**src/rtl/bus_timer_pkg.sv**
```systemverilog
// Shared definitions for the bus_timer block: register indices, CTRL/STATUS
// bit positions, reset values and a byte-lane merge helper.
package timer_defs;

  typedef enum logic [2:0] {
    TIMER_REG_CTRL     = 3'd0,
    TIMER_REG_PRESCALE = 3'd1,
    TIMER_REG_COUNT    = 3'd2,
    TIMER_REG_COMPARE  = 3'd3,
    TIMER_REG_STATUS   = 3'd4,
    TIMER_REG_DUTY     = 3'd5,
    TIMER_REG_RSVD6    = 3'd6,
    TIMER_REG_RSVD7    = 3'd7
  } timer_reg_e;

  localparam int unsigned CTRL_EN          = 0;
  localparam int unsigned CTRL_AUTO_RELOAD = 1;
  localparam int unsigned CTRL_IE          = 2;
  localparam int unsigned STATUS_MATCH     = 0;

  localparam logic [2:0]  CTRL_RESET   = '0;
  localparam logic [31:0] COUNT_RESET  = '0;
  localparam logic [31:0] DUTY_RESET   = '0;
  localparam logic        MATCH_RESET  = 1'b0;

  // Replace only the bytes whose write enable is set.
  function automatic logic [31:0] merge_bytes(input logic [31:0] old_v,
                                              input logic [31:0] new_v,
                                              input logic [3:0]  be);
    logic [31:0] r;
    r = old_v;
    for (int unsigned i = 0; i < 4; i++) begin
      if (be[i]) r[8*i +: 8] = new_v[8*i +: 8];
    end
    return r;
  endfunction

endpackage

```
**src/rtl/bus_timer_prescaler.sv**
```systemverilog
// Prescaler for bus_timer: counts 0..prescale_i while enabled and emits a
// one-cycle tick when the count equals prescale_i.
module timer_prescaler #(
  parameter int unsigned WIDTH = 16
) (
  input  logic             clk,
  input  logic             rst_n,
  input  logic             enable_i,
  input  logic             clear_i,
  input  logic [WIDTH-1:0] prescale_i,
  output logic             tick_o
);

  logic [WIDTH-1:0] pre_cnt_q, pre_cnt_d;

  assign tick_o = enable_i & (pre_cnt_q == prescale_i);

  // Next prescaler count: held at 0 when disabled or cleared, wraps on tick.
  always_comb begin
    pre_cnt_d = pre_cnt_q + 1'b1;
    if (!enable_i || clear_i || tick_o) pre_cnt_d = '0;
  end

  // Prescaler count register.
  always_ff @(posedge clk or negedge rst_n) begin
    if (!rst_n) pre_cnt_q <= '0;
    else        pre_cnt_q <= pre_cnt_d;
  end

endmodule

```
**src/rtl/bus_timer.sv**
```systemverilog
// bus_timer: memory-mapped 32-bit prescaled timer with compare match,
// one-shot/auto-reload, sticky MATCH and level interrupt.
// Optional PWM output and DUTY register enabled by macro TIMER_PWM_EN.
module bus_timer
  import timer_defs::*;
#(
  parameter int unsigned PRESCALE_WIDTH = 16,
  parameter logic [31:0] COMPARE_RESET  = 32'hFFFF_FFFF
) (
  input  logic        clk,
  input  logic        rst_n,
  input  logic [4:0]  timer_address,
  input  logic [31:0] timer_data_i,
  input  logic [3:0]  timer_wr,
  input  logic        timer_enable,
  output logic [31:0] timer_data_o,
  output logic        timer_ready,
  output logic        timer_interrupt
`ifdef TIMER_PWM_EN
  ,
  output logic        timer_pwm
`endif
);

  logic [2:0]                ctrl_q, ctrl_d;
  logic [PRESCALE_WIDTH-1:0] prescale_q, prescale_d;
  logic [31:0]               count_q, count_d;
  logic [31:0]               compare_q, compare_d;
  logic                      match_q, match_d;
  logic                      ready_q, ready_d;
  logic [31:0]               rdata_q, rdata_d;
`ifdef TIMER_PWM_EN
  logic [31:0]               duty_q, duty_d;
  logic                      pwm_q, pwm_d;
`endif

  logic       accept, wr_any, tick, match_evt;
  logic       we_ctrl, we_prescale, we_count, we_compare, we_status;
  logic [31:0] prescale_m;
  timer_reg_e reg_sel;
  logic       unused_bits;

  assign reg_sel     = timer_reg_e'(timer_address[4:2]);
  assign accept      = timer_enable & ~ready_q;
  assign wr_any      = |timer_wr;
  assign we_ctrl     = accept & wr_any & (reg_sel == TIMER_REG_CTRL);
  assign we_prescale = accept & wr_any & (reg_sel == TIMER_REG_PRESCALE);
  assign we_count    = accept & wr_any & (reg_sel == TIMER_REG_COUNT);
  assign we_compare  = accept & wr_any & (reg_sel == TIMER_REG_COMPARE);
  assign we_status   = accept & wr_any & (reg_sel == TIMER_REG_STATUS);

  // A bus write to COUNT overrides the tick, so no match is evaluated then.
  assign match_evt   = tick & ~we_count & (count_q == compare_q);

  assign timer_ready     = ready_q;
  assign timer_data_o    = rdata_q;
  assign timer_interrupt = match_q & ctrl_q[CTRL_IE];
`ifdef TIMER_PWM_EN
  assign timer_pwm       = pwm_q;
`endif

  assign unused_bits = ^{timer_address[1:0], prescale_m};

  timer_prescaler #(
    .WIDTH (PRESCALE_WIDTH)
  ) u_prescaler (
    .clk        (clk),
    .rst_n      (rst_n),
    .enable_i   (ctrl_q[CTRL_EN]),
    .clear_i    (we_count | we_prescale),
    .prescale_i (prescale_q),
    .tick_o     (tick)
  );

  // Next-state for registers, counter, handshake and read data.
  always_comb begin
    ctrl_d     = ctrl_q;
    prescale_m = merge_bytes(32'(prescale_q), timer_data_i, timer_wr);
    prescale_d = prescale_q;
    count_d    = count_q;
    compare_d  = compare_q;
    match_d    = match_q;
    ready_d    = timer_enable & ~ready_q;
    rdata_d    = '0;
`ifdef TIMER_PWM_EN
    duty_d     = duty_q;
    pwm_d      = ctrl_q[CTRL_EN] & (count_q < duty_q);
`endif

    if (tick) begin
      count_d = match_evt ? '0 : count_q + 32'd1;
    end
    if (match_evt && !ctrl_q[CTRL_AUTO_RELOAD]) ctrl_d[CTRL_EN] = 1'b0;

    if (we_ctrl && timer_wr[0]) ctrl_d = timer_data_i[2:0];
    if (we_prescale)            prescale_d = prescale_m[PRESCALE_WIDTH-1:0];
    if (we_count)               count_d = merge_bytes(count_q, timer_data_i, timer_wr);
    if (we_compare)             compare_d = merge_bytes(compare_q, timer_data_i, timer_wr);
`ifdef TIMER_PWM_EN
    if (accept && wr_any && reg_sel == TIMER_REG_DUTY)
      duty_d = merge_bytes(duty_q, timer_data_i, timer_wr);
`endif

    // Set has priority over write-1-to-clear.
    if (we_status && timer_wr[0] && timer_data_i[STATUS_MATCH]) match_d = 1'b0;
    if (match_evt) match_d = 1'b1;

    if (accept && !wr_any) begin
      case (reg_sel)
        TIMER_REG_CTRL:     rdata_d = {29'd0, ctrl_q};
        TIMER_REG_PRESCALE: rdata_d = 32'(prescale_q);
        TIMER_REG_COUNT:    rdata_d = count_q;
        TIMER_REG_COMPARE:  rdata_d = compare_q;
        TIMER_REG_STATUS:   rdata_d = {31'd0, match_q};
`ifdef TIMER_PWM_EN
        TIMER_REG_DUTY:     rdata_d = duty_q;
`endif
        default:            rdata_d = '0;
      endcase
    end
  end

  // State registers with asynchronous active-low reset.
  always_ff @(posedge clk or negedge rst_n) begin
    if (!rst_n) begin
      ctrl_q     <= CTRL_RESET;
      prescale_q <= '0;
      count_q    <= COUNT_RESET;
      compare_q  <= COMPARE_RESET;
      match_q    <= MATCH_RESET;
      ready_q    <= 1'b0;
      rdata_q    <= '0;
`ifdef TIMER_PWM_EN
      duty_q     <= DUTY_RESET;
      pwm_q      <= 1'b0;
`endif
    end else begin
      ctrl_q     <= ctrl_d;
      prescale_q <= prescale_d;
      count_q    <= count_d;
      compare_q  <= compare_d;
      match_q    <= match_d;
      ready_q    <= ready_d;
      rdata_q    <= rdata_d;
`ifdef TIMER_PWM_EN
      duty_q     <= duty_d;
      pwm_q      <= pwm_d;
`endif
    end
  end

endmodule

```
**config.mk**
```make
export PLATFORM = ihp-sg13g2
export DESIGN_NAME = bus_timer
export DESIGN_NICKNAME = d
export VERILOG_FILES = /design/src/rtl/bus_timer_pkg.sv /design/src/rtl/bus_timer_prescaler.sv /design/src/rtl/bus_timer.sv
export SDC_FILE = /design/constraint.sdc
export NUM_CORES = 1
export LEC_CHECK = 0
export BUFFER_PORTS_ARGS = -buffer_cell sg13g2_buf_4
export CAP_MARGIN = 20
export CORE_MARGIN = 20
export CORE_UTILIZATION = 35
export CTS_CLUSTER_SIZE = 5
export DETAILED_ROUTE_END_ITERATION = 6
export HOLD_SLACK_MARGIN = 0.15
export MAX_ROUTING_LAYER = Metal4
export PLACE_DENSITY_LB_ADDON = 0.2
export SETUP_SLACK_MARGIN = 0.15
export SLEW_MARGIN = 30
export SYNTH_ARGS = -nofsm -noshare
export SYNTH_HDL_FRONTEND = slang
export SYNTH_SLANG_ARGS = --single-unit
```
**constraint.sdc**
```tcl
create_clock -name clk -period 1.75 [get_ports clk]
set_clock_uncertainty 0.15 [all_clocks]
set_input_delay 0.35 -clock clk [delete_from_list [all_inputs] [get_ports clk]]
set_output_delay 0.35 -clock clk [all_outputs]
set_load 0.02 [all_outputs]
```
**ihp-sg13g2_excerpts/config.mk**
```make
# From ihp-sg13g2/config.mk (excerpt)
# A value set with ?= is a default, which the design's own settings replace.
export DONT_USE_CELLS += \
sg13g2_lgcp_1 \
sg13g2_sighold \
sg13g2_slgcp_1 \
sg13g2_dfrbp_2
export CORE_MARGIN ?= 17.5
export PLACE_DENSITY ?= 0.65
export MIN_ROUTING_LAYER    ?= Metal2
export MAX_ROUTING_LAYER    ?= Metal5
```
**ihp-sg13g2_excerpts/tech.lef**
```lef
# From ihp-sg13g2/lef/sg13g2_tech.lef (excerpt)
LAYER Metal2
  TYPE ROUTING ;
  DIRECTION VERTICAL ;
  PITCH 0.48 ;
  WIDTH 0.20 ;
END Metal2
LAYER Metal3
  TYPE ROUTING ;
  DIRECTION HORIZONTAL ;
  PITCH 0.42 ;
  WIDTH 0.20 ;
END Metal3
LAYER Metal4
  TYPE ROUTING ;
  DIRECTION VERTICAL ;
  PITCH 0.48 ;
  WIDTH 0.20 ;
END Metal4
LAYER Metal5
  TYPE ROUTING ;
  DIRECTION HORIZONTAL ;
  PITCH 0.42 ;
  WIDTH 0.20 ;
END Metal5
# From ihp-sg13g2/lef/sg13g2_stdcell.lef (excerpt)
SITE CoreSite
  CLASS CORE ;
  SIZE 0.48 BY 3.78 ;
END CoreSite
```
**ihp-sg13g2_excerpts/setRC.tcl**
```tcl
# From ihp-sg13g2/setRC.tcl (excerpt)
# Resistance in kohm and capacitance in pF, per um of wire. Final timing uses extracted values instead.
set_layer_rc -layer Metal2 -resistance 2.53519E-03 -capacitance 1.69121E-04
set_layer_rc -layer Metal3 -resistance 1.54329E-03 -capacitance 1.82832E-04
set_layer_rc -layer Metal4 -resistance 6.31424E-04 -capacitance 1.66454E-04
set_layer_rc -layer Metal5 -resistance 6.84051E-04 -capacitance 8.57431E-05
set_wire_rc -signal -resistance 2.07259E-03 -capacitance 1.73072E-04
set_wire_rc -clock -resistance 2.48603E-03 -capacitance 1.44812E-04
```
**ihp-sg13g2_excerpts/cells.lib**
```liberty
/* Parts of the Liberty data used for synthesis and timing (excerpt, values as in the source).
   Cells: for some kinds of gate, the type with the most instances after synthesis of run 1. It also
   covers part of the worst setup path after layout of run 1. Delay tables are given for some arcs
   of that path, cut to the rows and columns near its slews and loads. Of an arc's conditions, only
   those that set its delay on the path are kept. Other cells, attributes and tables are omitted. */
/* ihp-sg13g2/lib/sg13g2_stdcell_typ_1p20V_25C.lib */
library (sg13g2_stdcell_typ_1p20V_25C) {
  delay_model : table_lookup;
  capacitive_load_unit (1,pf);
  leakage_power_unit : "1pW";
  time_unit : "1ns";
  voltage_unit : "1V";
  nom_temperature : 25;
  nom_voltage : 1.2;
  operating_conditions (sg13g2_stdcell_typ_1p20V_25C) {
    process : 1;
    temperature : 25;
    voltage : 1.2;
  }
  lu_table_template (TIMING_DELAY_7x7ds1) {
    variable_1 : input_net_transition;
    variable_2 : total_output_net_capacitance;
  }
  cell (sg13g2_a21oi_1) {
    area : 9.072;
    cell_leakage_power : 114.477;
    pin (Y) {
      direction : "output";
      function : "!((A1*A2)+B1)";
    }
    pin (A1) {
      direction : "input";
      capacitance : 0.00301392;
    }
    pin (A2) {
      direction : "input";
      capacitance : 0.00304949;
    }
    pin (B1) {
      direction : "input";
      capacitance : 0.00287829;
    }
  }
  cell (sg13g2_a22oi_1) {
    area : 10.8486;
    pin (Y) {
      direction : "output";
      function : "!((A1*A2)+(B1*B2))";
      timing () {
        related_pin : "A1";
        timing_sense : negative_unate;
        timing_type : combinational;
        when : "(A2 * B1)";
        cell_rise (TIMING_DELAY_7x7ds1) {
          index_1 ("0.0186, 0.0966");
          index_2 ("0.001, 0.0234, 0.039");
          values ( \
            "0.0540753, 0.18555, 0.275741", \
            "0.082028, 0.218856, 0.30942" \
          );
        }
      }
    }
    pin (A1) {
      direction : "input";
      capacitance : 0.00310361;
    }
    pin (A2) {
      direction : "input";
      capacitance : 0.00309569;
    }
    pin (B1) {
      direction : "input";
      capacitance : 0.00303787;
    }
    pin (B2) {
      direction : "input";
      capacitance : 0.00301539;
    }
  }
  cell (sg13g2_buf_2) {
    area : 9.072;
    pin (X) {
      direction : "output";
      function : "A";
      timing () {
        related_pin : "A";
        timing_sense : positive_unate;
        timing_type : combinational;
        cell_fall (TIMING_DELAY_7x7ds1) {
          index_1 ("0.0966, 0.174, 0.3294");
          index_2 ("0.001, 0.0468");
          values ( \
            "0.0973287, 0.160149", \
            "0.121182, 0.185907", \
            "0.154834, 0.224317" \
          );
        }
      }
    }
    pin (A) {
      direction : "input";
      capacitance : 0.00261926;
    }
  }
  cell (sg13g2_dfrbpq_1) {
    area : 48.9888;
    cell_leakage_power : 510.516;
    pin (Q) {
      direction : "output";
      function : "IQ";
    }
    pin (CLK) {
      direction : "input";
      capacitance : 0.00276968;
    }
    pin (D) {
      direction : "input";
      capacitance : 0.00141962;
    }
    pin (RESET_B) {
      direction : "input";
      capacitance : 0.00508666;
    }
    ff (IQ,IQN) {
      clear : "RESET_B'";
      clocked_on : "CLK";
      next_state : "D";
    }
  }
  cell (sg13g2_dfrbpq_2) {
    area : 50.8032;
    pin (Q) {
      direction : "output";
      function : "IQ";
      timing () {
        related_pin : "CLK";
        timing_sense : non_unate;
        timing_type : rising_edge;
        cell_rise (TIMING_DELAY_7x7ds1) {
          index_1 ("0.0186, 0.0966");
          index_2 ("0.001, 0.0468");
          values ( \
            "0.167479, 0.239245", \
            "0.205028, 0.276785" \
          );
        }
      }
    }
    pin (CLK) {
      direction : "input";
      capacitance : 0.00277906;
    }
    pin (D) {
      direction : "input";
      capacitance : 0.00142328;
    }
    pin (RESET_B) {
      direction : "input";
      capacitance : 0.00513072;
    }
    ff (IQ,IQN) {
      clear : "RESET_B'";
      clocked_on : "CLK";
      next_state : "D";
    }
  }
  cell (sg13g2_nand4_1) {
    area : 10.8864;
    cell_leakage_power : 91.5718;
    pin (Y) {
      direction : "output";
      function : "!(A*B*C*D)";
      timing () {
        related_pin : "D";
        timing_sense : negative_unate;
        timing_type : combinational;
        cell_fall (TIMING_DELAY_7x7ds1) {
          index_1 ("0.0966, 0.174, 0.3294");
          index_2 ("0.001, 0.0234");
          values ( \
            "0.108794, 0.289985", \
            "0.1265, 0.313436", \
            "0.15249, 0.354015" \
          );
        }
      }
    }
    pin (A) {
      direction : "input";
      capacitance : 0.00287103;
    }
    pin (B) {
      direction : "input";
      capacitance : 0.00301034;
    }
    pin (C) {
      direction : "input";
      capacitance : 0.00302907;
    }
    pin (D) {
      direction : "input";
      capacitance : 0.00299934;
    }
  }
  cell (sg13g2_nor2_1) {
    area : 7.2576;
    cell_leakage_power : 82.9235;
    pin (Y) {
      direction : "output";
      function : "!(A+B)";
    }
    pin (A) {
      direction : "input";
      capacitance : 0.00304068;
    }
    pin (B) {
      direction : "input";
      capacitance : 0.00291906;
    }
  }
  cell (sg13g2_nor4_2) {
    area : 21.7728;
    pin (Y) {
      direction : "output";
      function : "!(A+B+C+D)";
      timing () {
        related_pin : "A";
        timing_sense : negative_unate;
        timing_type : combinational;
        cell_rise (TIMING_DELAY_7x7ds1) {
          index_1 ("0.0186, 0.0966");
          index_2 ("0.001, 0.0468");
          values ( \
            "0.111204, 0.386114", \
            "0.13666, 0.41212" \
          );
        }
      }
    }
    pin (A) {
      direction : "input";
      capacitance : 0.00575888;
    }
    pin (B) {
      direction : "input";
      capacitance : 0.00571716;
    }
    pin (C) {
      direction : "input";
      capacitance : 0.00567206;
    }
    pin (D) {
      direction : "input";
      capacitance : 0.00553397;
    }
  }
  cell (sg13g2_xor2_1) {
    area : 14.5152;
    pin (X) {
      direction : "output";
      function : "(A^B)";
      timing () {
        related_pin : "A";
        timing_sense : positive_unate;
        timing_type : combinational;
        when : "!B";
        cell_rise (TIMING_DELAY_7x7ds1) {
          index_1 ("0.0186, 0.0966, 0.174");
          index_2 ("0.001, 0.0234");
          values ( \
            "0.0718354, 0.20564", \
            "0.108702, 0.241829", \
            "0.133612, 0.266107" \
          );
        }
      }
    }
    pin (A) {
      direction : "input";
      capacitance : 0.00574527;
    }
    pin (B) {
      direction : "input";
      capacitance : 0.00513561;
    }
  }
}
```
# After elaboration in Yosys (flattened, before gate mapping)

Cells that the tools add are included.

Register bits after elaboration: 133
Input port bits: 44
Output and inout bits: 34
Word-level logic and storage cells: 81

Add/sub/neg operators: 2
Eq/ne operators: 10
Multiplexer cells: 14
Bitwise logic cells: 14
Reductions and logical operators: 25

Operators with widths:

| operator                                       | count |
|---|---|
| case mux 32 bit (5 select lines)               | 1 |
| two-way mux 32 bit                             | 4 |
| adder 32 x 1 -> 32 bit (second input constant) | 1 |
| == test 32 bit                                 | 1 |
| two-way mux 8 bit                              | 4 |
| AND reduction 2 bit                            | 10 |
| adder 16 x 1 -> 16 bit (second input constant) | 1 |
| == test 16 bit                                 | 1 |
| two-way mux 16 bit                             | 1 |
| bitwise AND 1 bit                              | 11 |
| inequality test 2 bit (second input constant)  | 4 |
| == test 3 x 2 -> 1 bit (second input constant) | 2 |
| nonzero test 2 bit                             | 3 |
| logical AND 1 bit                              | 5 |
| two-way mux 1 bit                              | 4 |
| OR reduction 4 bit                             | 1 |
| == test 3 x 1 -> 1 bit (second input constant) | 1 |
| == test 3 bit (second input constant)          | 1 |
| logical NOT 1 bit                              | 3 |
| logical NOT 3 bit                              | 1 |
| logical OR 1 bit                               | 2 |
| inverter 1 bit                                 | 2 |
| OR 1 bit                                       | 1 |

# Longest topological paths before layout

Gate-level depths: netlist of run 1.

Depth in word-level cells: 10
Mapped depth: 11
Mapped depth without buffers: 6

# By module

From an unflattened synthesis of run 1, not the netlist that was laid out.

Cell total of the unflattened synthesis: 785
Area total of the unflattened synthesis: 13546.5 µm²

Modules (own cells, without submodules):

| module          | times used | cells an instance | area each (µm²) | sequential area each (µm²) |
|---|---|---|---|---|
| bus_timer       | 1          | 692               | 11864.6         | 5731.7 |
| timer_prescaler | 1          | 93                | 1681.9          | 783.8 |

# Worst setup path before layout of run 1

OpenSTA, ideal clock, no wires.

Kind: in2reg
Start: input port timer_wr[2]
End: register count_q[31]
Library setup time: 121 ps
Arrival: 1443 ps
Required time: 1479 ps
Path slack: 35 ps
Stages on the path: 10
Buffers on the path: 4
Cells stage by stage: buf_2 -> or4_1 -> and4_1 -> buf_1 -> nor4_2 -> and2_1 -> buf_2 -> buf_8 -> nand4_1 -> nand4_1

Word-level cells in the longest chain between the ends: 9
Elaborated cells on any way between the ends: 12
Classes of those cells: eq/ne (1); mux (3); bitwise (5); reduce/logical (3)

RTL lines:

| item                               | line             | text |
|---|---|---|
| start: declaration                 | bus_timer.sv:14  | `input logic [3:0] timer_wr,` |
| OR reduction 4 bit (*)             | bus_timer.sv:45  | `assign wr_any = \|timer_wr;` |
| bitwise AND 1 bit (*) (2 in a row) | bus_timer.sv:48  | `assign we_count = accept & wr_any & (reg_sel == TIMER_REG_COUNT);` |
| inverter 1 bit                     | bus_timer.sv:53  | `assign match_evt = tick & ~we_count & (count_q == compare_q);` |
| bitwise AND 1 bit (2 in a row)     | bus_timer.sv:53  |  |
| two-way mux 32 bit                 | bus_timer.sv:91  | `count_d = match_evt ? '0 : count_q + 32'd1;` |
| two-way mux 32 bit                 | bus_timer.sv:90  | `if (tick) begin` |
| two-way mux 32 bit                 | bus_timer.sv:97  | `if (we_count) count_d = merge_bytes(count_q, timer_data_i, timer_wr);` |
| end signal: assignment             | bus_timer.sv:140 | `count_q <= count_d;` |
| end: declaration                   | bus_timer.sv:27  | `logic [31:0] count_q, count_d;` |

Mark *: on every way between the ends. The rest lies on a longest branch, timed or not. The select of a mux whose other input is x is not followed.
A chain may end at the register's enable or synchronous reset.

# Worst setup path in the final report of run 1

Start: register compare_q[25]
End: register count_q[21]

Word-level cells in the longest chain between the ends: 5

RTL lines:

| item                     | line             | text |
|---|---|---|
| start: declaration       | bus_timer.sv:28  | `logic [31:0] compare_q, compare_d;` |
| start signal: assignment | bus_timer.sv:141 | `compare_q <= compare_d;` |
| == test 32 bit           | bus_timer.sv:53  |  |
| bitwise AND 1 bit        | bus_timer.sv:53  |  |
| two-way mux 32 bit       | bus_timer.sv:91  |  |
| two-way mux 32 bit       | bus_timer.sv:90  |  |
| two-way mux 32 bit       | bus_timer.sv:97  |  |

No other way between the ends. The select of a mux whose other input is x is not followed.

# Cells and area after synthesis of run 1, for the excerpt's cell types

Cells by type:

| cell                          | count | area of all instances (µm²) |
|---|---|---|
| dfrbpq_1                      | 133   | 6515.5 |
| nor2_1                        | 115   | 834.6 |
| nand4_1                       | 84    | 914.5 |
| a21oi_1                       | 58    | 526.2 |
| xor2_1                        | 52    | 754.8 |
| buf_2                         | 18    | 163.3 |
| a22oi_1                       | 17    | 184.4 |
| nor4_2                        | 6     | 130.6 |
| types not in the excerpt (27) | 365   | 4356.4 |
| total                         | 848   | 14380.3 |

# Cell delays on the worst setup path of the routed design of run 1

With extracted wires. A load is pins plus wire; the timer also models wire resistance, so a delay can differ from the table's value at that load.

Kind: reg2reg
Launch clock arrival: 0.3766 ns

Arcs:

| cell     | timing arc | transitions | input wire delay (ns) | slew at the input (ns) | load capacitance (pF) | cell delay (ns) | arrival at the output (ns) |
|---|---|---|---|---|---|---|---|
| dfrbpq_2 | CLK->Q     | rise->rise  | 0.0000                | 0.0248                 | 0.0125                | 0.1884          | 0.5650 |
| xor2_1   | A->X       | rise->rise  | 0.0002                | 0.0391                 | 0.0187                | 0.1867          | 0.7519 |
| nand4_1  | A->Y       | rise->fall  | 0.0005                | 0.1765                 | 0.0054                | 0.1420          | 0.8944 |
| buf_2    | A->X       | fall->fall  | 0.0001                | 0.1161                 | 0.0133                | 0.1202          | 1.0147 |
| nor4_2   | A->Y       | fall->rise  | 0.0003                | 0.0353                 | 0.0092                | 0.1661          | 1.1810 |
| nand4_1  | D->Y       | rise->fall  | 0.0001                | 0.1507                 | 0.0110                | 0.2041          | 1.3852 |
| buf_2    | A->X       | fall->fall  | 0.0000                | 0.1698                 | 0.0279                | 0.1577          | 1.5430 |
| buf_8    | A->X       | fall->fall  | 0.0002                | 0.0581                 | 0.0277                | 0.0912          | 1.6344 |
| buf_1    | A->X       | fall->fall  | 0.0004                | 0.0266                 | 0.0052                | 0.0663          | 1.7011 |
| a22oi_1  | A1->Y      | fall->rise  | 0.0000                | 0.0258                 | 0.0048                | 0.0788          | 1.7799 |
| nand3_1  | A->Y       | rise->fall  | 0.0000                | 0.0804                 | 0.0034                | 0.0799          | 1.8598 |

Arrival: 1.8598 ns
Required time: 1.8554 ns
Path slack: -0.0045 ns

==> metrics.md, run 1 <==
| Metric | Value |
|---|---|
| Status | `complete, but fails checks` |
| Violated checks | `max-fanout violations, negative setup slack` |
| Wl on Metal2 | `between 15,000 and 20,000 um` |
| Final HPWL DP | `around 27,000 um` |
| Seq/Total Area, Yosys | `a little under half` |
| Metal3 routed WL | `15,800 um` |
| Worst Tran Pin Value | `approximately 300 ps` |
| Pins over their fanout limit | `1` |
| Die H | `approximately 240 um` |
| Synth top area cells | `dfrbpq_1, nand4_1, nor2_1` |
| Cell area power density | `541 nW/um^2` |
| Starting Density | `between 30% and 40%` |
| Die width | `243 um` |
| Vias in the first global route | `7,473` |
| Detailed Route WL | `between 30,000 and 40,000 um` |
| Final count of hold timing violations | `0` |
| Maxcap violations | `0` |
| Routed Antenna Nets | `0` |
| Slew margin rel. | `roughly nine tenths` |
| Slew Viols, Final | `0` |
| Global Route Usage Sum | `a little over a tenth` |
| Clk pin slew, worst setup/hold paths | `roughly 30 ps` |
| Max rail drop VDD | `9.35 mV` |
| Std-Cell Rows | `52` |
| Pin count of the biggest net entering global routing | `17` |
| First-pass GRT wire length | `~53,000 um` |
| Synthesis Warnings | `1` |
| Final setup fails | `1` |
| Pre-antenna DRT Iters | `5` |
| Diodes inserted | `0` |
| Synth Instances | `848` |
| Number of distinct library cells after synthesis | `35` |
| Die Footprint | `between 50,000 and 60,000 sq um` |
| Register area | `between 6000 and 7000 sq um` |
| Leak | `between 1000 and 1500 nW` |
| Post-Route Utilization | `a little under half` |
| Startpoint Class | `register` |
| Initial antenna violation count | `0` |
| Top post-synthesis cells by count | `dfrbpq_1, nor2_1, nand4_1` |
| Nets | `between 1,000 and 1,500` |
| Root buf cell | `buf_8` |
| PnR worst setup slack | `-4.49 ps` |
| Via count | `slightly above 7,000` |
| Clock Sinks | `133` |
| Crit path kind | `register to register` |
| Post-synthesis register bit count | `133` |
| Fillers | `around 2,400` |
| Top-area cell type share of the netlist area | `45.3%` |
| Syn Std Cell Area | `between 10,000 and 15,000 sq um` |
| Drt via density | `6.20` |
| RD Place Congestion | `0.583` |
| Total gr overflow | `0` |
| Initial drt markers | `282` |
| Fin crit period | `1750 ps` |
| Post-synthesis average cell area | `between 15 and 20 sq um` |
| CTS tree | `done` |
| Slowest cell on crit path | `nand4_1` |
| Most common cell in the netlist | `dfrbpq_1` |
| RSZ-0062 raised after global routing | `true` |
| Worst hold path type | `register to register` |
| Multi-input gate area in the final layout | `approximately 6300 sq um` |
| Placeable Area | `approximately 40,000 sq um` |
| Post-synth top area cell | `dfrbpq_1` |
| Routed wl Metal4 | `988 um` |
| Tcrit/Tclk final | `100%` |
| CTS Buf Count | `just under 50` |
| WP data arrival | `approximately 1900 ps` |
| DR WL/cell | `between 30 and 40 um` |
| Ys flop type | `dfrbpq_1` |
| Critical Path RT | `~1900 ps` |
| Skew-Pair Late Insertion Delay | `between 300 and 400 ps` |
| FMAX | `approximately 570 MHz` |
| Crit Path Max Fanout | `6` |
| Tap cells | `0` |
| IO buf count | `75` |
| CP peak stage delay | `about 200 ps` |
| CP endpoint kind | `register` |
| Htree depth | `5` |
| Critical-path cell list | `xor2_1, nand4_1, buf_2, nor4_2, nand4_1, buf_2, buf_8, buf_1, a22oi_1, nand3_1` |
| # DRC | `0` |
| Synthesized net count | `approximately 900` |
| Top-level port count | `78` |
| Clk buf depth | `3` |
| Share of cells above drive strength 1 | `19.2%` |
| TNS Setup | `-4.49 ps` |
| Area Overhead vs Synth | `27.9%` |
[per-layer routing]
metal   up-vias  GRT usage, %  part of all wire, %
Metal2     3339          19.5                   52
Metal4        0         0.111                  2.8
Metal1     3685             -                    -
Metal3      137          12.8                   45
Metal5        -             -                    0
[flip-flops by register name (all words and copies together), names as in the netlist]
signal,flops
compare_q,32
count_q,32
timer_data_o,32
prescale_q,16
u_prescaler.pre_cnt_q,16
ctrl_q,3
match_q,1
timer_ready,1
[cell usage in the layout, fill, tap and decap left out, drive strengths merged]
| master | n |
|---|---|
| nor2b | 7 |
| nand2 | 55 |
| xnor2 | 9 |
| and3 | 7 |
| a22oi | 17 |
| nand3 | 62 |
| or2 | 6 |
| or3 | 3 |
| nand4 | 84 |
| dlygate4sd3 | 35 |
| dfrbpq | 133 |
| a221oi | 6 |
| nor4 | 15 |
| and4 | 10 |
| a21o | 2 |
| inv | 37 |
| nor3 | 18 |
| mux2 | 32 |
| and2 | 16 |
| buf | 356 |
| nand3b | 2 |
| xor2 | 52 |
| nor2 | 115 |
| or4 | 4 |
| mux4 | 3 |
| o21ai | 8 |
| a21oi | 58 |
| nand2b | 3 |
[worst max-delay path, delay by kind of cell, from the launching register on]
family	cells	cell delay, ps
compound gates	1	80
xor+xnor	1	190
buf+inv	4	440
flops	1	190
simple gates	4	590
[cell families after synthesis]
logic type             count (synthesis)  share of synthesized area, %
AND/OR/NAND/NOR                      407                          26.2
flip-flops                           133                          45.3
buffers and inverters                121                          11.3
AO/OA/AOI/OAI                         91                          6.23
XOR/XNOR                              61                          6.16
multiplexers                          35                          4.83
[timing repair]
item | CTS | global route
hold buffers | 35 | 0
endpoints found under the setup margin | 48 | 50
pin swaps | 50 | 21
resized for setup | 21 | 21
setup buffers | 3 | 15
hold endpoints to repair | 86 | 0
[power breakdown]
group	switching [mW]	total (mW)	internal (mW)
Sequential	0.195	4.67	4.47
Clock	1.16	3.88	2.72
Combinational	0.725	1.41	0.686
[cell type report]
| type | count | share of cell area [%] |
|---|---|---|
| flip-flops and latches | 133 | 35.5 |
| multi-input cells | 594 | 34.5 |
| repair buffers | 342 | 20.8 |
| clock buffers | 49 | 8.18 |
| inverters | 32 | 0.947 |
| clock inverters | 5 | 0.148 |
[path summary, 6_finish.rpt]
| kind | startpoint | end | slack (ps) | cells past startpoint |
|---|---|---|---|---|
| hold / removal | ctrl_q[1] | ctrl_q[1] | 160 | 2 |
| min in group asynchronous | rst_n | u_prescaler.pre_cnt_q[3] | 430 | 2 |
| setup reg to reg | compare_q[25] | count_q[21] | -4 | 10 |
| setup / recovery | compare_q[25] | count_q[21] | -4 | 10 |
| hold reg to reg | ctrl_q[1] | ctrl_q[1] | 160 | 2 |
| max in group asynchronous | rst_n | timer_data_o[14] | 520 | 4 |
[stage by stage]
step                      setup slack, ps  hold slack (ps)  instance area (sq um)  std cells  total power [mW]
after floorplan                      69.5              123                  14500        848              5.50
after global placement               -142              143                  15900       1048              6.00
after detailed placement             -148              145                  15900       1048              6.00
after CTS                            8.14              163                  18200       1140              9.95
after global routing                -90.1              174                  18400       1155              10.3
final                               -4.49              165                  18400       1155              9.96
Note: power is estimated with default switching activity, not from simulation.
==> run 2: changes to the inputs <==
--- a/config.mk
+++ b/config.mk
@@ -5,10 +5,10 @@
 export SDC_FILE = /design/constraint.sdc
 export NUM_CORES = 1
 export LEC_CHECK = 0
-export BUFFER_PORTS_ARGS = -buffer_cell sg13g2_buf_4
+export BUFFER_PORTS_ARGS = -buffer_cell sg13g2_buf_2
 export CAP_MARGIN = 20
 export CORE_MARGIN = 20
-export CORE_UTILIZATION = 35
+export CORE_UTILIZATION = 50
 export CTS_CLUSTER_SIZE = 5
 export DETAILED_ROUTE_END_ITERATION = 6
 export HOLD_SLACK_MARGIN = 0.15
==> run 2 against run 1 <==
The flow finishes with violations (max-fanout violations). Critical path type unchanged. Clock power is 1% lower. Largest cell class unchanged. Global-route usage is 2.7 points higher. Largest power group unchanged. Non-clock buffer count down 44. Cell area is 3.5% lower. Setup slack gained 38 ps. Combinational power shrank 6%.
==> metrics.md, run 2 (synthesis results as in run 1) <==
| Metric | Value |
|---|---|
| Status | `complete, but fails checks` |
| Violated checks | `max-fanout violations` |
| Wl on Metal2 | `about 17,000 um` |
| CP endpoint kind | `register` |
| Max rail drop VDD | `between 6 and 7 mV` |
| Crit-path most repeated cell | `buf_1` |
| Initial antenna violation count | `0` |
| Final hold slack | `about 170 ps` |
| Placed Area | `between 15,000 and 20,000 sq um` |
| Leading cell types in the layout, fill and taps excluded | `buf_1, dfrbpq_1, nor2_1` |
| Starting Density | `51.2%` |
| Final setup fails | `0` |
| Clock Sinks | `between 100 and 150` |
| Slew Viols, Final | `0` |
| Root buf cell | `buf_8` |
| RD Place Congestion | `about 0.66` |
| Worst hold path type | `register to register` |
| PnR worst setup slack | `33.5 ps` |
| Skew-Pair Late Insertion Delay | `between 300 and 400 ps` |
| Fin crit period | `about 1700 ps` |
| TNS Setup | `0 ps` |
| Vias in the first global route | `about 7,300` |
| Leak | `approximately 790 nW` |
| Leading cell type in the layout, fill and taps excluded | `buf_1` |
| Detailed Route WL | `roughly 33,000 um` |
| FMAX | `between 500 and 600 MHz` |
| Final Instance Count excl. Fillers | `roughly 1,100` |
| # DRC | `0` |
| Worst Tran Pin Value | `413 ps` |
| Share of cells above drive strength 1 | `about 21%` |
| DR WL/cell | `slightly below 30 um` |
| Placed insts | `between 1,000 and 1,500` |
| CTS tree | `done` |
| RSZ-0062 raised after global routing | `true` |
| WP data arrival | `1800 ps` |
| Pins over their fanout limit | `1` |
| Pre-antenna DRT Iters | `5` |
| Final count of hold timing violations | `0` |
| Pin count of the biggest net entering global routing | `17` |
| Htree depth | `5` |
| Cell area power density | `555 nW/um^2` |
| Area Overhead vs Synth | `23.4%` |
| Placeable Area | `~28,000 sq um` |
| Post-place setup slack | `-122 ps` |
| Routed Antenna Nets | `0` |
| First-pass GRT wire length | `50,600 um` |
| Crit Path Max Fanout | `8` |
| Die H | `between 200 and 250 um` |
| Maxcap violations | `0` |
| Buf/Inv on CP | `3` |
| CTS Buf Count | `a little under 50` |
| Multi-input gate area in the final layout | `about 6400 sq um` |
| Final HPWL DP | `~25,000 um` |
| Fillers | `1,402` |
| CP peak stage delay | `just under 300 ps` |
| Initial drt markers | `around 530` |
| Diodes inserted | `0` |
| Crit path kind | `register to register` |
| Clk buf depth | `3` |
| Tap cells | `0` |
| Nets | `1,152` |
| Std-Cell Rows | `44` |
| Startpoint Class | `register` |
| Clk pin slew, worst setup/hold paths | `around 20 ps` |
| Drt via density | `about 6.6` |
| Routed wl Metal4 | `about 1600 um` |
| Metal3 routed WL | `between 10,000 and 15,000 um` |
| Die Footprint | `43,900 sq um` |
| Total gr overflow | `0` |
| Slowest cell on crit path | `and4_2` |
| Design area | `17,700 sq um` |
| Global Route Usage Sum | `a little over an eighth` |
| IO buf count | `75` |
| Via count | `7,281` |
| Critical Path RT | `roughly 1800 ps` |
| Register area | `roughly 6500 sq um` |
| Top-level port count | `78` |
| Critical-path cell list | `xor2_1, nor4_2, and4_2, nand4_1, buf_1, buf_8, buf_1, a22oi_1, o21ai_1` |
| Power, Total | `a little under 10 mW` |
| Delay-heaviest family, CP | `simple AND/OR/NAND/NOR gates` |
| Tcrit/Tclk final | `a little over nine tenths` |
| Post-Route Utilization | `63.1%` |
| Slew margin rel. | `between 80% and 90%` |
| Die width | `between 200 and 250 um` |
run 2: cell types whose count changed in the layout (fill, tap and decap cells not counted), sizes merged:
| cell | delta |
|---|---|
| dlygate4sd3 | -1 |
| buf | -43 |
run 2: worst register-to-register path, delay by kind of cell, from the launching register on:
family | cells | stage delay, ps
compound gates | 2 | 150
xor+xnor | 1 | 140
buf+inv | 3 | 280
flops | 1 | 210
simple gates | 3 | 640
run 2: repair_timing:
action,in CTS,in global routing
cloned,0,0
pin swaps,39,27
endpoints found under the hold margin,80,0
endpoints found under the setup margin,37,51
resized for setup,20,39
setup buffers,8,9
hold buffers,34,0
run 2: layout make-up:
type                       count  area share, %
clock buffer                  49           8.48
timing repair buffer         298           17.6
clock inverter                 5          0.153
sequential                   133           36.8
inverter                      32          0.982
multi-input combinational    594           36.0
run 2: final timing paths:
check,from,to,slack (ps),depth (start not counted)
setup / recovery,u_prescaler.pre_cnt_q[2],count_q[16],30,9
hold / removal,ctrl_q[1],ctrl_q[1],170,2
setup reg to reg,u_prescaler.pre_cnt_q[2],count_q[16],30,9
hold reg to reg,ctrl_q[1],ctrl_q[1],170,2
max in group asynchronous,rst_n,compare_q[3],490,5
min in group asynchronous,rst_n,timer_data_o[13],450,2
run 2: power by group:
part | internal [mW] | switching [mW]
Combinational | 0.630 | 0.694
Clock | 2.71 | 1.12
Sequential | 4.48 | 0.219
run 2: per-layer routing:
metal | up-vias | track usage, % | part of all wire (%)
Metal2 | 3386 | 24.3 | 51
Metal1 | 3598 | - | -
Metal4 | 0 | 0.342 | 5.0
Metal3 | 297 | 15.8 | 44
Metal5 | - | - | 0
==> run 3: changes to the inputs <==
--- a/config.mk
+++ b/config.mk
@@ -5,6 +5,7 @@
 export SDC_FILE = /design/constraint.sdc
 export NUM_CORES = 1
 export LEC_CHECK = 0
+export ABC_AREA = 1
 export BUFFER_PORTS_ARGS = -buffer_cell sg13g2_buf_2
 export CAP_MARGIN = 20
 export CORE_MARGIN = 20
@@ -13,7 +14,7 @@
 export DETAILED_ROUTE_END_ITERATION = 6
 export HOLD_SLACK_MARGIN = 0.15
 export MAX_ROUTING_LAYER = Metal4
-export PLACE_DENSITY_LB_ADDON = 0.2
+export PLACE_DENSITY = 0.75
 export SETUP_SLACK_MARGIN = 0.15
 export SLEW_MARGIN = 30
 export SYNTH_ARGS = -nofsm -noshare
==> run 3 against run 2 <==
The flow finishes with violations (max-fanout violations, negative setup slack). Largest power group unchanged. Sequential share of layout area up 2.6 points. Clock power is essentially flat. First-iteration DRC count down 12%. Die area decreased by 13%. Area after synthesis decreased by 16%. Synthesized cell count down 7.7%.
==> metrics.md, run 3 <==
| Metric | Value |
|---|---|
| Synthesized net count | `about 830` |
| Pin count of the biggest net entering global routing | `17` |
| Final hold slack | `roughly 160 ps` |
| Detailed Route WL | `between 30,000 and 40,000 um` |
| Startpoint Class | `register` |
| Post-synthesis register bit count | `133` |
| Synthesis Warnings | `1` |
| Buf/Inv on CP | `5` |
| Delay-heaviest family, CP | `simple AND/OR/NAND/NOR gates` |
| Placeable Area | `roughly 23,000 sq um` |
| Nets | `approximately 1,200` |
| # DRC | `0` |
| Htree depth | `5` |
| Worst path depth | `17` |
| R2r startpoint | `count_q[1]` |
| CTS Buf Count | `between 40 and 50` |
| Die H | `around 200 um` |
| Ys flop type | `dfrbpq_1` |
| Final HPWL DP | `about 22,000 um` |
| Routed Antenna Nets | `0` |
| Number of distinct library cells after synthesis | `28` |
| CTS tree | `done` |
| Tcrit/Tclk final | `138%` |
| Crit Path Max Fanout | `3` |
| Initial drt markers | `~470` |
| Final setup fails | `34` |
| Via count | `between 6,000 and 7,000` |
| Synth Instances | `~780` |
| Leading cell types in the layout, fill and taps excluded | `buf_1, dfrbpq_1, inv_1, buf_2, nand2_1` |
| Share of cells above drive strength 1 | `approximately a fifth` |
| Initial antenna violation count | `0` |
| Top-level port count | `78` |
| Area Overhead vs Synth | `37.0%` |
| FMAX | `between 400 and 500 MHz` |
| Clk pin slew, worst setup/hold paths | `about 20 ps` |
| Worst Tran Pin Value | `237 ps` |
| Fillers | `between 1,000 and 1,500` |
| Diodes inserted | `0` |
| Synth top area cells | `dfrbpq_1, nand2_1, a22oi_1` |
| Root buf cell | `buf_8` |
| First-pass GRT wire length | `approximately 46,000 um` |
| Starting Density | `around 52%` |
| Drt via density | `about 6.3` |
| Clk buf depth | `3` |
| Pre-antenna DRT Iters | `5` |
| Status | `complete, but fails checks` |
| Std-Cell Rows | `40` |
| Syn Std Cell Area | `12,100 sq um` |
| Global Route Usage Sum | `between 10 and 15%` |
| CP endpoint kind | `register` |
| Worst hold path type | `register to register` |
| Critical-path cell list | `nand3_1, nor3_2, nand4_1, nor3_2, nand4_1, nor3_2, nand4_1, nor3_2, buf_1, nand4_1, buf_2, buf_1, buf_1, buf_2, nor2_2, o21ai_1, a22oi_1` |
| Crit path kind | `register to register` |
| Seq/Total Area, Yosys | `53.9%` |
| Violated checks | `max-fanout violations, negative setup slack` |
| Post-place setup slack | `-486 ps` |
| CP peak stage delay | `190 ps` |
| Final count of hold timing violations | `0` |
| Max rail drop VDD | `23.1 mV` |
| RD Place Congestion | `0.645` |
| Leak | `around 570 nW` |
| IO buf count | `75` |
| Maxcap violations | `0` |
| DR WL/cell | `approximately 27 um` |
| Top post-synthesis cells by count | `dfrbpq_1, nand2_1, inv_1` |
| Leading cell type in the layout, fill and taps excluded | `buf_1` |
| Post-synth top area cell | `dfrbpq_1` |
| Slowest cell on crit path | `nand4_1` |
| Fin crit period | `~2400 ps` |
| RSZ-0062 raised after global routing | `true` |
| Pins over their fanout limit | `1` |
| Reg2reg end | `count_q[28]` |
| Cell area power density | `604 nW/um^2` |
| Most common cell in the netlist | `dfrbpq_1` |
| Clock Sinks | `around 130` |
| Top-area cell type share of the netlist area | `~54%` |
| Setup crit start | `count_q[1]` |
| Total gr overflow | `0` |
| Critical Path RT | `1840 ps` |
| Skew-Pair Late Insertion Delay | `roughly 370 ps` |
| Die Footprint | `approximately 38,000 sq um` |
| R2R cell count | `17` |
| WP data arrival | `~2500 ps` |
| Die width | `195 um` |
| Post-synthesis average cell area | `between 15 and 20 sq um` |
| Crit path to | `count_q[28]` |
| Flop2flop setup slack | `-660 ps` |
| Slew Viols, Final | `0` |
| PnR worst setup slack | `-657 ps` |
| Slew margin rel. | `90.5%` |
| Vias in the first global route | `6,855` |
| Tap cells | `0` |
==> run 3: cell types whose count changed after synthesis, sizes merged, moves of 33 or more <==
| cell | before | now |
|---|---|---|
| buf | 89 | 33 |
| inv | 32 | 105 |
| nand2 | 55 | 111 |
| nor2 | 115 | 82 |
| nand4 | 84 | 12 |
| xor2 | 52 | 7 |
| a22oi | 17 | 69 |
| o21ai | 8 | 54 |
==> run 3: through the flow <==
step | std cells | utilization (%) | total power [mW] | setup TNS, ps | instance area (sq um)
2_1_floorplan | 783 | - | 5.50 | -4890 | 12200
3_3_place_gp | 976 | 58.7 | 5.97 | -2750 | 13800
3_5_place_dp | 976 | 58.7 | 6.00 | -4600 | 13800
4_1_cts | 1098 | 69.4 | 9.95 | -5890 | 16300
5_1_grt | 1113 | 70.6 | 10.3 | -12130 | 16600
6_report | 1113 | 70.6 | 10.0 | -8630 | 16600
==> run 3: cell type report <==
class / instances / area, sq um / share of cell area, %
Clock buffer: 50 / 1510 / 9.13
Clock inverter: 5 / 27.2 / 0.164
Inverter: 105 / 613 / 3.70
Multi-Input combinational cell: 512 / 4930 / 29.8
Sequential cell: 133 / 6530 / 39.5
Timing Repair Buffer: 308 / 2940 / 17.8
==> run 3: kinds of logic (layout without fill, tap and decap cells) <==
logic type	count (synthesis)	after routing	synth area share (%)
AO/OA/AOI/OAI	192	192	15.8
AND/OR/NAND/NOR	295	295	20.1
buffers and inverters	138	468	6.91
multiplexers	7	7	1.05
flip-flops	133	133	53.9
XOR/XNOR	18	18	2.16
==> run 3: worst min path at each step <==
stage                     depth (start not counted)               to              from  slack (ps)
after detailed placement                          2     compare_q[2]      compare_q[2]         140
after global routing                              5  timer_data_o[0]  timer_address[4]         170
final                                             2     compare_q[7]      compare_q[7]         160
after CTS                                         5  timer_data_o[0]  timer_address[4]         150
after floorplan                                   2    compare_q[10]     compare_q[10]         120
after global placement                            2     compare_q[2]      compare_q[2]         130
==> run 3: worst min-delay path: stages, from the launching register on <==
cell and delay (ps):
dfrbpq_1 190, nand2_1 50, o21ai_1 40
==> run 3: per-layer routing <==
layer / up-vias / share of wire (%) / routed length (um) / global-route usage (%)
Metal1: 3429 / - / - / -
Metal2: 3242 / 50 / 15000 / 26.1
Metal3: 322 / 44 / 13300 / 16.6
Metal4: 0 / 6.4 / 1920 / 0.370
Metal5: - / 0 / 0 / -
==> run 3: what timing repair did <==
action | CTS | global route
hold buffers | 43 | 0
setup buffers | 24 | 15
hold endpoints to repair | 87 | 0
pin swaps | 14 | 23
setup endpoints to repair | 35 | 51
resized for setup | 26 | 39
==> run 3: power by group <==
group | switching, mW | internal [mW]
Clock | 1.12 | 2.72
Sequential | 0.236 | 4.62
Combinational | 0.748 | 0.558
